===== config.mk =====
export PLATFORM = asap7
export DESIGN_NAME = pipeline_hazard_ctrl
export DESIGN_NICKNAME = d
export VERILOG_FILES = /design/src/rtl/pipeline_hazard_ctrl.sv
export SDC_FILE = /design/constraint.sdc
export NUM_CORES = 1
export LEC_CHECK = 0
export ABC_AREA = 1
export BUFFER_PORTS_ARGS = -buffer_cell BUFx4_ASAP7_75t_R
export CORE_MARGIN = 1
export CORE_UTILIZATION = 45
export CORNER = WC
export DETAILED_ROUTE_END_ITERATION = 6
export PLACE_DENSITY = 0.73
export SETUP_SLACK_MARGIN = 40.0
export SLEW_MARGIN = 15
export SYNTH_ARGS = -nofsm -noshare
export SYNTH_HDL_FRONTEND = slang
export SYNTH_SLANG_ARGS = --single-unit

===== constraint.sdc =====
# times in ps, capacitances in fF
create_clock -name clk_i -period 1240 [get_ports clk_i]
set_clock_uncertainty 20 [all_clocks]
set_input_delay 186 -clock clk_i [delete_from_list [all_inputs] [get_ports clk_i]]
set_output_delay 186 -clock clk_i [all_outputs]
set_load 0.5 [all_outputs]

===== src/rtl/pipeline_hazard_ctrl.sv =====
// Hazard controller beside decode: 3-entry EX/MEM/WB destination scoreboard,
// forwarding selects, load-use stalls, branch flush, halt drain and statistics.
module pipeline_hazard_ctrl #(
  parameter int REG_W = 5,
  parameter int CNT_W = 32
) (
  input  logic             clk_i,
  input  logic             reset_i,
  input  logic             id_valid_i,
  input  logic [REG_W-1:0] id_rs_i,
  input  logic [REG_W-1:0] id_rt_i,
  input  logic             id_uses_rt_i,
  input  logic [REG_W-1:0] id_dest_i,
  input  logic             id_reg_write_i,
  input  logic             id_is_load_i,
  input  logic             id_is_halt_i,
  input  logic             ex_branch_taken_i,
  output logic             stall_if_o,
  output logic             bubble_id_o,
  output logic             flush_o,
  output logic [1:0]       fwd_a_o,
  output logic [1:0]       fwd_b_o,
  output logic             halt_done_o,
  output logic [CNT_W-1:0] stall_count_o,
  output logic [CNT_W-1:0] hazard_count_o
);

  localparam logic [1:0] ST_RUN   = 2'd0;
  localparam logic [1:0] ST_DRAIN = 2'd1;
  localparam logic [1:0] ST_DONE  = 2'd2;

  typedef struct packed {
    logic             valid;
    logic [REG_W-1:0] dest;
    logic             reg_write;
    logic             is_load;
  } sb_entry_t;

  sb_entry_t        ex_q, mem_q, wb_q, ex_d;
  logic [1:0]       state_q, state_d;
  logic [CNT_W-1:0] stall_cnt_q, stall_cnt_d, haz_cnt_q, haz_cnt_d;

  logic in_run_s, load_use_s, stall_s, advance_s, hazard_s, sb_empty_s;
  logic rs_ex_s, rs_mem_s, rs_wb_s, rt_ex_s, rt_mem_s, rt_wb_s;

  // Register 0 is hardwired, so it never creates a dependence.
  function automatic logic sb_match(input sb_entry_t e, input logic [REG_W-1:0] r);
    return e.valid & e.reg_write & (e.dest == r) & (r != {REG_W{1'b0}});
  endfunction

  function automatic logic [1:0] fwd_sel(input logic ex_m, input logic ex_load,
                                         input logic mem_m, input logic wb_m);
    logic [1:0] sel;
    if (ex_m && !ex_load) begin
      sel = 2'b01;
    end else if (mem_m) begin
      sel = 2'b10;
    end else if (wb_m) begin
      sel = 2'b11;
    end else begin
      sel = 2'b00;
    end
    return sel;
  endfunction

  function automatic logic [CNT_W-1:0] sat_inc(input logic [CNT_W-1:0] c);
    return (c == {CNT_W{1'b1}}) ? c : c + CNT_W'(1);
  endfunction

  // Hazard detection, forwarding selects and next-state computation.
  always_comb begin
    rs_ex_s    = sb_match(ex_q, id_rs_i);
    rs_mem_s   = sb_match(mem_q, id_rs_i);
    rs_wb_s    = sb_match(wb_q, id_rs_i);
    rt_ex_s    = id_uses_rt_i & sb_match(ex_q, id_rt_i);
    rt_mem_s   = id_uses_rt_i & sb_match(mem_q, id_rt_i);
    rt_wb_s    = id_uses_rt_i & sb_match(wb_q, id_rt_i);
    in_run_s   = (state_q == ST_RUN);
    sb_empty_s = ~(ex_q.valid | mem_q.valid | wb_q.valid);
    load_use_s = in_run_s & id_valid_i & ex_q.is_load & (rs_ex_s | rt_ex_s);
    hazard_s   = rs_ex_s | rs_mem_s | rs_wb_s | rt_ex_s | rt_mem_s | rt_wb_s;
    // A taken branch kills the ID instruction, so it must not also stall.
    stall_s    = ~in_run_s | (load_use_s & ~ex_branch_taken_i);
    advance_s  = in_run_s & id_valid_i & ~stall_s & ~ex_branch_taken_i;

    fwd_a_o = fwd_sel(rs_ex_s, ex_q.is_load, rs_mem_s, rs_wb_s);
    if (id_uses_rt_i) begin
      fwd_b_o = fwd_sel(rt_ex_s, ex_q.is_load, rt_mem_s, rt_wb_s);
    end else begin
      fwd_b_o = 2'b00;
    end

    ex_d = '0;
    if (advance_s) begin
      ex_d.valid     = 1'b1;
      ex_d.dest      = id_dest_i;
      ex_d.reg_write = id_reg_write_i & ~id_is_halt_i;
      ex_d.is_load   = id_is_load_i & ~id_is_halt_i;
    end else begin
      ex_d = '0;
    end

    state_d = state_q;
    case (state_q)
      ST_RUN: begin
        if (advance_s && id_is_halt_i) begin
          state_d = ST_DRAIN;
        end else begin
          state_d = ST_RUN;
        end
      end
      ST_DRAIN: begin
        if (sb_empty_s) begin
          state_d = ST_DONE;
        end else begin
          state_d = ST_DRAIN;
        end
      end
      ST_DONE: state_d = ST_DONE;
      default: state_d = ST_RUN;
    endcase

    if (load_use_s && !ex_branch_taken_i) begin
      stall_cnt_d = sat_inc(stall_cnt_q);
    end else begin
      stall_cnt_d = stall_cnt_q;
    end
    if (advance_s && hazard_s) begin
      haz_cnt_d = sat_inc(haz_cnt_q);
    end else begin
      haz_cnt_d = haz_cnt_q;
    end
  end

  // Scoreboard shift, sequencing state and statistics registers.
  always_ff @(posedge clk_i) begin
    if (reset_i) begin
      ex_q        <= '0;
      mem_q       <= '0;
      wb_q        <= '0;
      state_q     <= ST_RUN;
      stall_cnt_q <= {CNT_W{1'b0}};
      haz_cnt_q   <= {CNT_W{1'b0}};
    end else begin
      ex_q        <= ex_d;
      mem_q       <= ex_q;
      wb_q        <= mem_q;
      state_q     <= state_d;
      stall_cnt_q <= stall_cnt_d;
      haz_cnt_q   <= haz_cnt_d;
    end
  end

  assign stall_if_o     = stall_s;
  assign bubble_id_o    = stall_s;
  assign flush_o        = ex_branch_taken_i;
  assign halt_done_o    = (state_q == ST_DONE);
  assign stall_count_o  = stall_cnt_q;
  assign hazard_count_o = haz_cnt_q;

endmodule

# --- Yosys cells after proc, flatten, opt, wreduce, memory -nomap -nowiden ---
# Index checks and enable logic that the tools add are counted.
op_classes:
  reduce_logical: 13
  div_mod_pow: 0
  magnitude_cmp: 0
  bitwise: 42
  mux: 11
  eq_ne: 10
  n_shift: 0
  mul: 0
  n_addsub: 2
ops:
  columns: ["op", "count"]
  rows:
  - ["32-bit by 1-bit adder with 32-bit output (second input constant)", 2]
  - ["32-bit equality test (second input constant)", 2]
  - ["5-bit equality test", 6]
  - ["1-bit AND", 26]
  - ["2-bit two-way mux", 8]
  - ["5-bit nonzero test", 2]
  - ["1-bit bitwise OR", 9]
  - ["8-bit two-way mux", 1]
  - ["1-bit NOT", 7]
  - ["2-bit one-hot mux with 3 select lines", 1]
  - ["1-bit logical AND", 5]
  - ["2-bit AND reduction", 2]
  - ["2-bit by 1-bit equality test with 1-bit output (second input constant)", 1]
  - ["2-bit equality test (second input constant)", 1]
  - ["1-bit logical NOT", 2]
  - ["2-bit logical NOT", 1]
  - ["2-bit OR reduction", 1]
  - ["1-bit two-way mux", 1]
totals:
  in_bits: 23
  mem_count: 0
  mem_bits_rw: 0
  out_inout_bits: 72
  mem_bits_ro: 0
  latchBits: 0
  reg_bits: 88
  elab_cells: 91

# --- Logic depth before layout (Yosys ltp) ---
# Gate-level depths: netlist of the first run.
depth:
  ltp_word: 14
  mapped_depth: 14

# --- Worst setup path before layout of the first run ---
# OpenSTA, ideal clock, no wires.
synth_timing:
  kind: "input to output"
  start: "input port id_rt_i[1]"
  end: "output port stall_if_o"
  required_time_ps: 1034.0
  setup_slack_ps: 473.9
  arrival_time_ps: 560.1
  path_buffers: 3
  path_stages: 11
  cell_sequence: "BUFx3 > NOR2x1 > NAND2x1 > NOR2x1 > NOR2x1 > NAND2x1 > NAND2x1 > NAND3x2 > BUFx2 > NAND2x1 > BUFx2"
synth_between:
  elab_chain_cells: 8
  word_cells_on_any_way: 9
synth_lines:
  columns: ["element", "line_no", "source"]
  rows:
  - ["start: declaration", "11", "input logic [REG_W-1:0] id_rt_i,"]
  - ["5-bit equality test", "48", "return e.valid & e.reg_write & (e.dest == r) & (r != {REG_W{1'b0}});"]
  - ["1-bit AND", "48", null]
  - ["1-bit AND (*)", "48", null]
  - ["1-bit AND (*)", "75", "rt_ex_s = id_uses_rt_i & sb_match(ex_q, id_rt_i);"]
  - ["1-bit bitwise OR (*)", "80", "load_use_s = in_run_s & id_valid_i & ex_q.is_load & (rs_ex_s | rt_ex_s);"]
  - ["1-bit AND (*)", "80", null]
  - ["1-bit AND (*)", "83", "stall_s = ~in_run_s | (load_use_s & ~ex_branch_taken_i);"]
  - ["1-bit bitwise OR (*)", "83", null]
  - ["end: declaration", "18", "output logic stall_if_o,"]
# Mark *: on every way between the ends. The rest lies on a longest branch, timed or not.

# --- Worst setup path after layout of the first run ---
layout_timing:
  start: "register ex_q[5] (netlist name)"
  end: "output port bubble_id_o"
layout_between:
  elab_chain_cells: 8
  word_cells_on_any_way: 11
layout_lines:
  columns: ["element", "line_no", "source"]
  rows:
  - ["start: declaration", "39", "sb_entry_t ex_q, mem_q, wb_q, ex_d;"]
  - ["start signal: assignment", "138", "ex_q <= '0;"]
  - ["start signal: assignment", "145", "ex_q <= ex_d;"]
  - ["5-bit equality test", "48", null]
  - ["1-bit AND (2 in a row)", "48", null]
  - ["1-bit AND", "75", null]
  - ["1-bit bitwise OR (*)", "80", null]
  - ["1-bit AND (*)", "80", null]
  - ["1-bit AND (*)", "83", null]
  - ["1-bit bitwise OR (*)", "83", null]
  - ["end: declaration", "19", "output logic bubble_id_o,"]
# Marked as above.

==> results of run 1 <==
-- synth_stat cells --
cell type | instances | area, um^2
OR4x1 | 2 | 0.204
XOR2x2 | 71 | 11.4
AND3x1 | 40 | 3.50
AO21x1 | 2 | 0.175
INVx1 | 88 | 3.85
NOR3x1 | 5 | 0.802
NAND3x2 | 3 | 0.875
OR2x2 | 4 | 0.350
AND2x2 | 18 | 1.57
AO32x1 | 1 | 0.117
DFFHQNx1 | 88 | 25.7
OR3x1 | 1 | 0.0875
BUFx4f | 5 | 0.583
AOI211x1 | 3 | 0.525
AOI21x1 | 70 | 8.16
OAI22x1 | 4 | 0.583
BUFx3 | 10 | 0.875
NOR2x2 | 2 | 0.292
OA21x2 | 5 | 0.510
OAI21x1 | 65 | 7.58
INVx2 | 4 | 0.233
AOI22x1 | 1 | 0.146
NOR3x2 | 1 | 0.292
NOR2x1 | 88 | 7.70
BUFx2 | 23 | 1.68
NAND3x1 | 10 | 1.60
OA211x2 | 2 | 0.233
NAND2x1 | 112 | 9.80
BUFx6f | 2 | 0.292
AND4x1 | 5 | 0.510
XNOR2x2 | 12 | 1.92
AND5x1 | 2 | 0.233
-- registers in the layout, indices dropped and copies added, names as in the netlist --
signal / cells
ex_q: 8
hazard_count_o: 32
mem_q: 7
stall_count_o: 32
state_q: 2
wb_q: 7
-- final cells by class --
type / instances / share of cell area
Sequential cell: 88 / 0.246
Tap cell: 104 / 0.0290
Multi-Input combinational cell: 529 / 0.566
Clock inverter: 2 / 0.00181
Inverter: 92 / 0.0391
Timing Repair Buffer: 103 / 0.0999
Clock buffer: 14 / 0.0183
-- metal layers --
layer  global-route usage  part of all wire  wire length, um
M2                  0.191              0.44              739
M3                  0.145              0.45              757
M4                 0.0236             0.075              126
M5                 0.0217             0.030               50
M6                      0                 0                0
M7                      0                 0                0
-- metrics by stage --
| step | std cells | util | worst slack, ps |
|---|---|---|---|
| 2_1_floorplan | 749 | - | 474 |
| 3_3_place_gp | 914 | 0.510 | 432 |
| 3_5_place_dp | 914 | 0.510 | 432 |
| 4_1_cts | 930 | 0.521 | 486 |
| 5_1_grt | 932 | 0.522 | 456 |
| 6_report | 932 | 0.522 | 488 |
-- worst min path at each step --
stage / to / cells past startpoint / startpoint / slack (ps)
floorplan: stall_count_o[31] / 1 / stall_count_o[31] / 57
global placement: stall_count_o[31] / 1 / stall_count_o[31] / 60
detailed placement: stall_count_o[31] / 1 / stall_count_o[31] / 60
CTS: stall_count_o[31] / 1 / stall_count_o[31] / 62
global route: stall_count_o[31] / 1 / stall_count_o[31] / 64
finish: stall_count_o[31] / 1 / stall_count_o[31] / 62
-- cell families after synthesis --
group / after synthesis / synth area share
AND/OR/NAND/NOR: 293 / 0.301
buffers and inverters: 132 / 0.0813
flip-flops: 88 / 0.278
AO/OA/AOI/OAI: 153 / 0.195
XOR/XNOR: 83 / 0.144
-- report_power, final --
group / internal, mW / leakage [nW] / switching [mW]
Sequential: 0.0661 / 221 / 0.000637
Clock: 0.0238 / 38.3 / 0.0232
Combinational: 0.00513 / 1160 / 0.00558
Total: 0.0951 / 1420 / 0.0295
==> flow_summary_export.csv, run 1 <==
group,metric,value,unit
setup_path,critPathRequiredTime,1034,ps
floorplanning,top_level_ports,95,
cts,clk_pin_slew,41,ps
drt,wl_per_cell,1.80,um
placed_design,place_area,102,um^2
finish,nFillCells,1098,
global_routing,grt_pass1_wl,2720,um
cts,numClockSinks,88,
power_and_ir_drop,power,0.126,mW
logic_synthesis,ys_types,32,
power_and_ir_drop,vdd_drop_max,0.536,mV
global_routing,grt_max_degree,60,
floorplanning,start_util,0.461,
finish,synthToLayoutAreaGrowth,13.2,%
setup_path,arrival,546,ps
setup_path,critPathSlowestCell,"DFFHQNx1",
setup_path,end_kind,"output port",
setup_path,cpMostUsedCell,"NAND2x1",
finish,final_cell_mix,"112 x NAND2x1, 103 x BUFx4, 88 x INVx1, 88 x NOR2x1, 88 x DFFHQNx1",
timing,grt_setup_unrepaired,"no",
outcome,outcome,"complete, no violations",
setup_path,slowest_delay,125,ps
power_and_ir_drop,p_leak,1420,nW
cts,clockBufferDepth,2,
cts,cts_max_level,3,
drt,drt-total-wl,1670,um
global_routing,grt_pass1_vias,5728,
floorplanning,num_rows,52,
setup_path,crit_type,"reg -> out",
timing,slew_viol_final,0,
finish,final_area,104,um^2
cts,hold_buffers,0,
finish,seqCellArea,25.7,um^2
logic_synthesis,synthCells,749,
logic_synthesis,seq_area_frac_synth,0.278,
timing,fin_crit_sh,0.607,
cts,clock_latency,96,ps
placed_design,place_hpwl,1270,um
finish,num_antenna_cells,0,
setup_path,critPathLaunchType,"flop",
finish,nNetsFinal,846,
logic_synthesis,synth_area,92.3,um^2
setup_path,path_cells,"INVx1, NAND2x1, NAND3x1, NOR2x1, NAND2x1, NAND2x1, NAND3x2, NAND2x1, BUFx4",
floorplanning,die_area,266,um^2
timing,max-slew-margin-rel,0.254,
cts,post_cts.repair.setup_buffers,0,
setup_path,timing.reg2reg.setup_slack,548,ps
setup_path,critPathMaxFanout,8,
worst_hold_path,min_path_type,"reg -> reg",
floorplanning,fp.dieH,16.3,um
finish,layout_commonest_cell,"NAND2x1",
timing,finalHoldWorstSlack,61.9,ps
global_routing,overflow,0,
cts,cts_buffers,9,
timing,hold_viol,0,
global_routing,grt_use_total,0.0780,
placed_design,gp_congestion,0.557,
drt,drtPass1Iterations,2,
floorplanning,core_area,200,um^2
setup_path,critical_path_buf_inv_count,2,
placed_design,port_buffers,94,
cts,cts_resized,0,
cts,cts_tree,"done",
logic_synthesis,syn-num-nets,772,
power_and_ir_drop,power_density,1210,nW/um^2
setup_path,reg2reg_depth,11,
finish,drive_gt1_frac,0.291,
cts,cts_root_buf,"BUFx4",
setup_path,endpoint,"bubble_id_o",
drt,drt_iter0_markers,74,
logic_synthesis,ys_ff_latch,88,
drt,viasPerCell,6.51,
drt,remaining_drc_errors,0,
timing,fmaxAchievable,1330,MHz
setup_path,reg2reg_from,"ex_q[5]",
timing,tns,0,ps
logic_synthesis,avgSynthCellArea,0.123,um^2
timing,worst_pin_slew,239,ps
setup_path,cp.depth,9,
timing,finalSetupViolCount,0,
floorplanning,die_x,16.3,um
flow_run,cap_violations,0,
setup_path,cpLargestDelayFamily,"simple AND/OR/NAND/NOR gates",
setup_path,crit_start,"ex_q[5]",
setup_path,reg2reg_to,"stall_count_o[5]",
finish,multiInputGateArea,59.2,um^2
logic_synthesis,ys_warn_count,1,
drt,ant_nets,0,
drt,num_vias,6067,
timing,period_minus_slack,752,ps
No activity file was read; power rests on OpenSTA's default activity.
==> run 2, diff against run 1 <==
- clock period: 1240 -> 727 ps (I/O delays scaled with it)
==> run 2 against run 1 <==
  * Combinational power grew 63%
  * Sequential share of layout area increased by 0.097 points
  * Die area did not move
  * Clock power is 30% higher
  * Critical endpoint unchanged
==> flow_summary_export.csv, run 2 (same netlist as run 1, synthesis figures left out) <==
group,metric,value,unit
setup_path,timing.reg2reg.setup_slack,119,ps
timing,period_minus_slack,628,ps
cts,clockBufferDepth,2,
finish,multiInputGateArea,59.2,um^2
finish,nFillCells,1092,
placed_design,gp_congestion,0.555,
cts,cts_root_buf,"BUFx4",
placed_design,place_hpwl,1260,um
timing,hold_viol,0,
finish,seqCellArea,25.7,um^2
drt,ant_nets,0,
cts,cts_max_level,3,
timing,max-slew-margin-rel,0.353,
placed_design,pre_cts_slack,101,ps
floorplanning,num_rows,52,
timing,tns,0,ps
cts,numClockSinks,88,
timing,worst_slack,98.8,ps
setup_path,reg2reg_from,"ex_q[5]",
timing,worst_pin_slew,207,ps
finish,final_cell_mix,"112 x NAND2x1, 103 x BUFx4, 88 x INVx1, 88 x NOR2x1, 87 x DFFHQNx1",
global_routing,grt_max_degree,47,
drt,viasPerCell,6.46,
cts,cts_buffers,9,
setup_path,arrival,499,ps
flow_run,cap_violations,0,
global_routing,grt_use_total,0.0758,
power_and_ir_drop,vdd_drop_max,0.746,mV
cts,cts_tree,"done",
timing,grt_setup_unrepaired,"no",
global_routing,grt_pass1_wl,2610,um
setup_path,end_kind,"output port",
drt,drt-total-wl,1640,um
worst_hold_path,min_path_type,"in -> reg",
floorplanning,fp.dieH,16.3,um
finish,utilization,0.520,
finish,num_antenna_cells,0,
timing,finalSetupViolCount,0,
drt,drtPass1Iterations,2,
drt,drt_iter0_markers,152,
worst_hold_path,whs_path_depth,2,
finish,nNetsFinal,849,
floorplanning,die_x,16.3,um
setup_path,path_cells,"INVx1, NAND2x1, NAND3x1, NOR2x1, NAND2x1, NAND2x1, NAND3x2, NAND2x1, BUFx4",
outcome,outcome,"complete, no violations",
setup_path,reg2reg_depth,12,
finish,fin_cells,934,
floorplanning,start_util,0.461,
global_routing,overflow,0,
setup_path,critPathSlowestCell,"DFFHQNx2",
finish,drive_gt1_frac,0.294,
cts,hold_buffers,0,
floorplanning,top_level_ports,95,
setup_path,critPathRequiredTime,598,ps
setup_path,crit_type,"reg -> out",
placed_design,place_area,103,um^2
setup_path,cpMostUsedCell,"NAND2x1",
drt,num_vias,6033,
placed_design,port_buffers,94,
setup_path,slowest_delay,124,ps
timing,slew_viol_final,0,
drt,remaining_drc_errors,0,
setup_path,critPathMaxFanout,6,
global_routing,grt_pass1_vias,5573,
drt,wl_per_cell,1.75,um
setup_path,crit_start,"ex_q[5]",
cts,clk_pin_slew,35,ps
finish,layout_commonest_cell,"NAND2x1",
cts,clock_latency,94,ps
finish,final_area,104,um^2
floorplanning,core_area,200,um^2
worst_hold_path,worstHoldStart,"id_is_load_i",
power_and_ir_drop,power_density,1870,nW/um^2
timing,fin_crit_sh,0.864,
timing,fmaxAchievable,1590,MHz
floorplanning,die_area,266,um^2
power_and_ir_drop,p_leak,1410,nW
finish,synthToLayoutAreaGrowth,12.8,%
placed_design,dp.cells,917,
setup_path,critPathLaunchType,"flop",
-- run 2: changes by cell type in the layout (fill, tap and decap cells not counted) --
cell and delta:
BUFx2 +4, INVx3 -1, DFFHQNx1 -1, BUFx6f +1, BUFx5 +1, BUFx24 -1
DFFHQNx2 +1, INVx6 -1, BUFx10 -2, BUFx4f +1
-- run 2: final cells by class --
cell class / instances / share of cell area
multi-input cells: 529 / 0.568
flip-flops and latches: 88 / 0.247
repair buffers: 106 / 0.103
inverters: 92 / 0.0392
well taps: 104 / 0.0291
clock buffers: 15 / 0.0139
-- run 2: repair_timing --
action,CTS,global route
gates resized for setup,0,1
setup buffers,0,2
setup endpoints to repair,0,2
endpoints found under the hold margin,0,0
-- run 2: final timing paths --
check,to
worst min-delay path,ex_q[0]
worst min register to register,stall_count_o[31]
worst max register to register,stall_count_o[5]
worst max-delay path,bubble_id_o
-- run 2: critical path, delay by kind of cell (launching register included) --
family / cells / cell delay, ps
buf+inv: 2 / 82
flops: 1 / 124
simple gates: 7 / 197
-- run 2: report_power, final --
part           switching [mW]  internal (mW)
logic                 0.00944        0.00875
clock network          0.0356         0.0255
registers             0.00105          0.113
total                  0.0461          0.147
-- run 2: metrics by stage --
stage | power [mW] | hold slack [ps]
2_1_floorplan | 0.135 | 56.5
3_3_place_gp | 0.138 | 58.7
3_5_place_dp | 0.138 | 59.7
4_1_cts | 0.196 | 25.6
5_1_grt | 0.200 | 20.7
6_report | 0.195 | 30.9
-- run 2: layer usage --
layer / part of all wire / GRT usage / wire [um]
M2: 0.43 / 0.180 / 699
M3: 0.46 / 0.143 / 756
M4: 0.080 / 0.0239 / 131
M5: 0.030 / 0.0237 / 49
M6: 0 / 0 / 0
M7: 0 / 0 / 0
==> run 3, diff against run 2 <==
- CELL_PAD_IN_SITES_DETAIL_PLACEMENT: not set -> 0
- CELL_PAD_IN_SITES_GLOBAL_PLACEMENT: not set -> 1
- CORE_UTILIZATION: 45 -> 40
- PLACE_DENSITY: 0.73 -> 0.8
==> run 3 against run 2 <==
  * Power grew 5.7%
  * Fmax shrank 2.0%
  * Critical path depth is the same
  * Combinational power is essentially flat
  * Sequential share of layout area shrank 0.12 points
  * Highest routed layer unchanged
==> flow_summary_export.csv, run 3 (same netlist as run 1, synthesis figures left out) <==
group,metric,value,unit
finish,final_cell_mix,"112 x NAND2x1, 103 x BUFx4, 88 x INVx1, 88 x NOR2x1, 88 x DFFHQNx1",
power_and_ir_drop,p_leak,1420,nW
timing,max-slew-margin-rel,0.272,
timing,period_minus_slack,641,ps
setup_path,critPathRequiredTime,598,ps
worst_hold_path,worstHoldStart,"id_is_load_i",
placed_design,dp.cells,924,
power_and_ir_drop,vdd_drop_max,0.733,mV
cts,clock_latency,96,ps
timing,fmaxAchievable,1560,MHz
power_and_ir_drop,power_density,1970,nW/um^2
flow_run,cap_violations,0,
global_routing,grt_max_degree,39,
floorplanning,top_level_ports,95,
drt,wl_per_cell,1.83,um
finish,drive_gt1_frac,0.293,
drt,ant_nets,0,
timing,tns,0,ps
floorplanning,start_util,0.411,
global_routing,grt_pass1_wl,2840,um
timing,hold_viol,0,
drt,drt-m2-wl,764,um
cts,cts_root_buf,"BUFx4",
setup_path,critPathMaxFanout,4,
finish,nNetsFinal,848,
cts,clockBufferDepth,2,
cts,cts_max_level,3,
finish,synthToLayoutAreaGrowth,13.2,%
drt,drt_iter0_markers,58,
timing,slew_viol_final,0,
cts,cts_resized,0,
setup_path,reg2reg_from,"ex_q[5]",
cts,cts_tree,"done",
setup_path,crit_type,"reg -> out",
global_routing,overflow,0,
drt,wl_m3,810,um
cts,numClockSinks,88,
power_and_ir_drop,power,0.206,mW
cts,clk_pin_slew,38,ps
placed_design,gp_congestion,0.534,
placed_design,pre_cts_slack,105,ps
drt,viasPerCell,6.43,
timing,finalSetupViolCount,0,
drt,drtPass1Iterations,4,
setup_path,reg2reg_to,"stall_count_o[30]",
drt,remaining_drc_errors,0,
finish,num_antenna_cells,0,
placed_design,place_hpwl,1320,um
floorplanning,num_rows,55,
placed_design,place_area,103,um^2
floorplanning,die_area,296,um^2
cts,hold_buffers,0,
timing,worst_pin_slew,233,ps
setup_path,critPathLaunchType,"flop",
drt,m4_length,103,um
timing,worst_slack,86.3,ps
timing,grt_setup_unrepaired,"no",
setup_path,cpMostUsedCell,"NAND2x1",
timing,fin_crit_sh,0.881,
floorplanning,die_x,17.2,um
finish,layout_commonest_cell,"NAND2x1",
timing,finalHoldWorstSlack,30.5,ps
cts,post_cts.repair.setup_buffers,0,
global_routing,grt_use_total,0.0732,
worst_hold_path,min_to,"ex_q[0]",
placed_design,port_buffers,94,
setup_path,arrival,512,ps
setup_path,slowest_delay,111,ps
finish,fin_cells,940,
setup_path,end_kind,"output port",
setup_path,critPathSlowestCell,"DFFHQNx1",
worst_hold_path,whs_path_depth,2,
global_routing,grt_pass1_vias,5810,
setup_path,reg2reg_depth,10,
drt,num_vias,6043,
floorplanning,fp.dieH,17.2,um
setup_path,path_cells,"BUFx2, XOR2x2, NAND2x1, NOR2x1, NAND2x1, NAND2x1, NAND3x2, NAND2x1, BUFx4",
worst_hold_path,min_path_type,"in -> reg",
finish,final_area,105,um^2
finish,nFillCells,1184,
finish,utilization,0.466,
outcome,outcome,"complete, no violations",
setup_path,timing.reg2reg.setup_slack,129,ps
drt,drt-total-wl,1720,um
cts,cts_buffers,9,
floorplanning,core_area,225,um^2
==> run 3: cell types whose count changed in the layout (fill, tap and decap cells not counted), sizes merged <==
| cell | previous run | this run |
|---|---|---|
| BUF | 121 | 120 |
| INV | 92 | 93 |
==> run 3: area by class of cell <==
type / instances / area [um^2] / area share
Clock inverter: 1 / 0.0729 / 0.000697
Inverter: 92 / 4.08 / 0.0390
Clock buffer: 15 / 1.75 / 0.0167
Multi-Input combinational cell: 529 / 59.2 / 0.566
Sequential cell: 88 / 25.7 / 0.245
Tap cell: 110 / 3.21 / 0.0307
Timing Repair Buffer: 105 / 10.6 / 0.102
==> run 3: per-layer routing <==
metal / global-route usage / part of all wire
M7: 0 / 0
M6: 0 / 0
M5: 0.0176 / 0.026
M4: 0.0244 / 0.060
M3: 0.142 / 0.47
M2: 0.173 / 0.44
==> run 3: where the power goes <==
part | leakage [nW] | total, mW | internal, mW | switching [mW]
clock | 31.5 | 0.0722 | 0.0345 | 0.0377
combinational | 1170 | 0.0193 | 0.00879 | 0.00938
sequential | 221 | 0.114 | 0.113 | 0.00105
==> run 3: critical path, delay by kind of cell, from the launching register on <==
family,cells,cell delay [ps]
AND/OR/NAND/NOR,6,161
XOR/XNOR,1,45
flip-flops,1,111
buffers and inverters,2,100
==> run 3: worst max path at each step <==
stage               startpoint           endpoint  slack [ps]
global route           ex_q[5]        bubble_id_o          52
floorplan           id_rt_i[1]         stall_if_o         115
global placement    id_rt_i[3]  stall_count_o[30]         108
detailed placement  id_rt_i[3]  stall_count_o[30]         105
CTS                    ex_q[5]        bubble_id_o          75
finish                 ex_q[5]        bubble_id_o          86
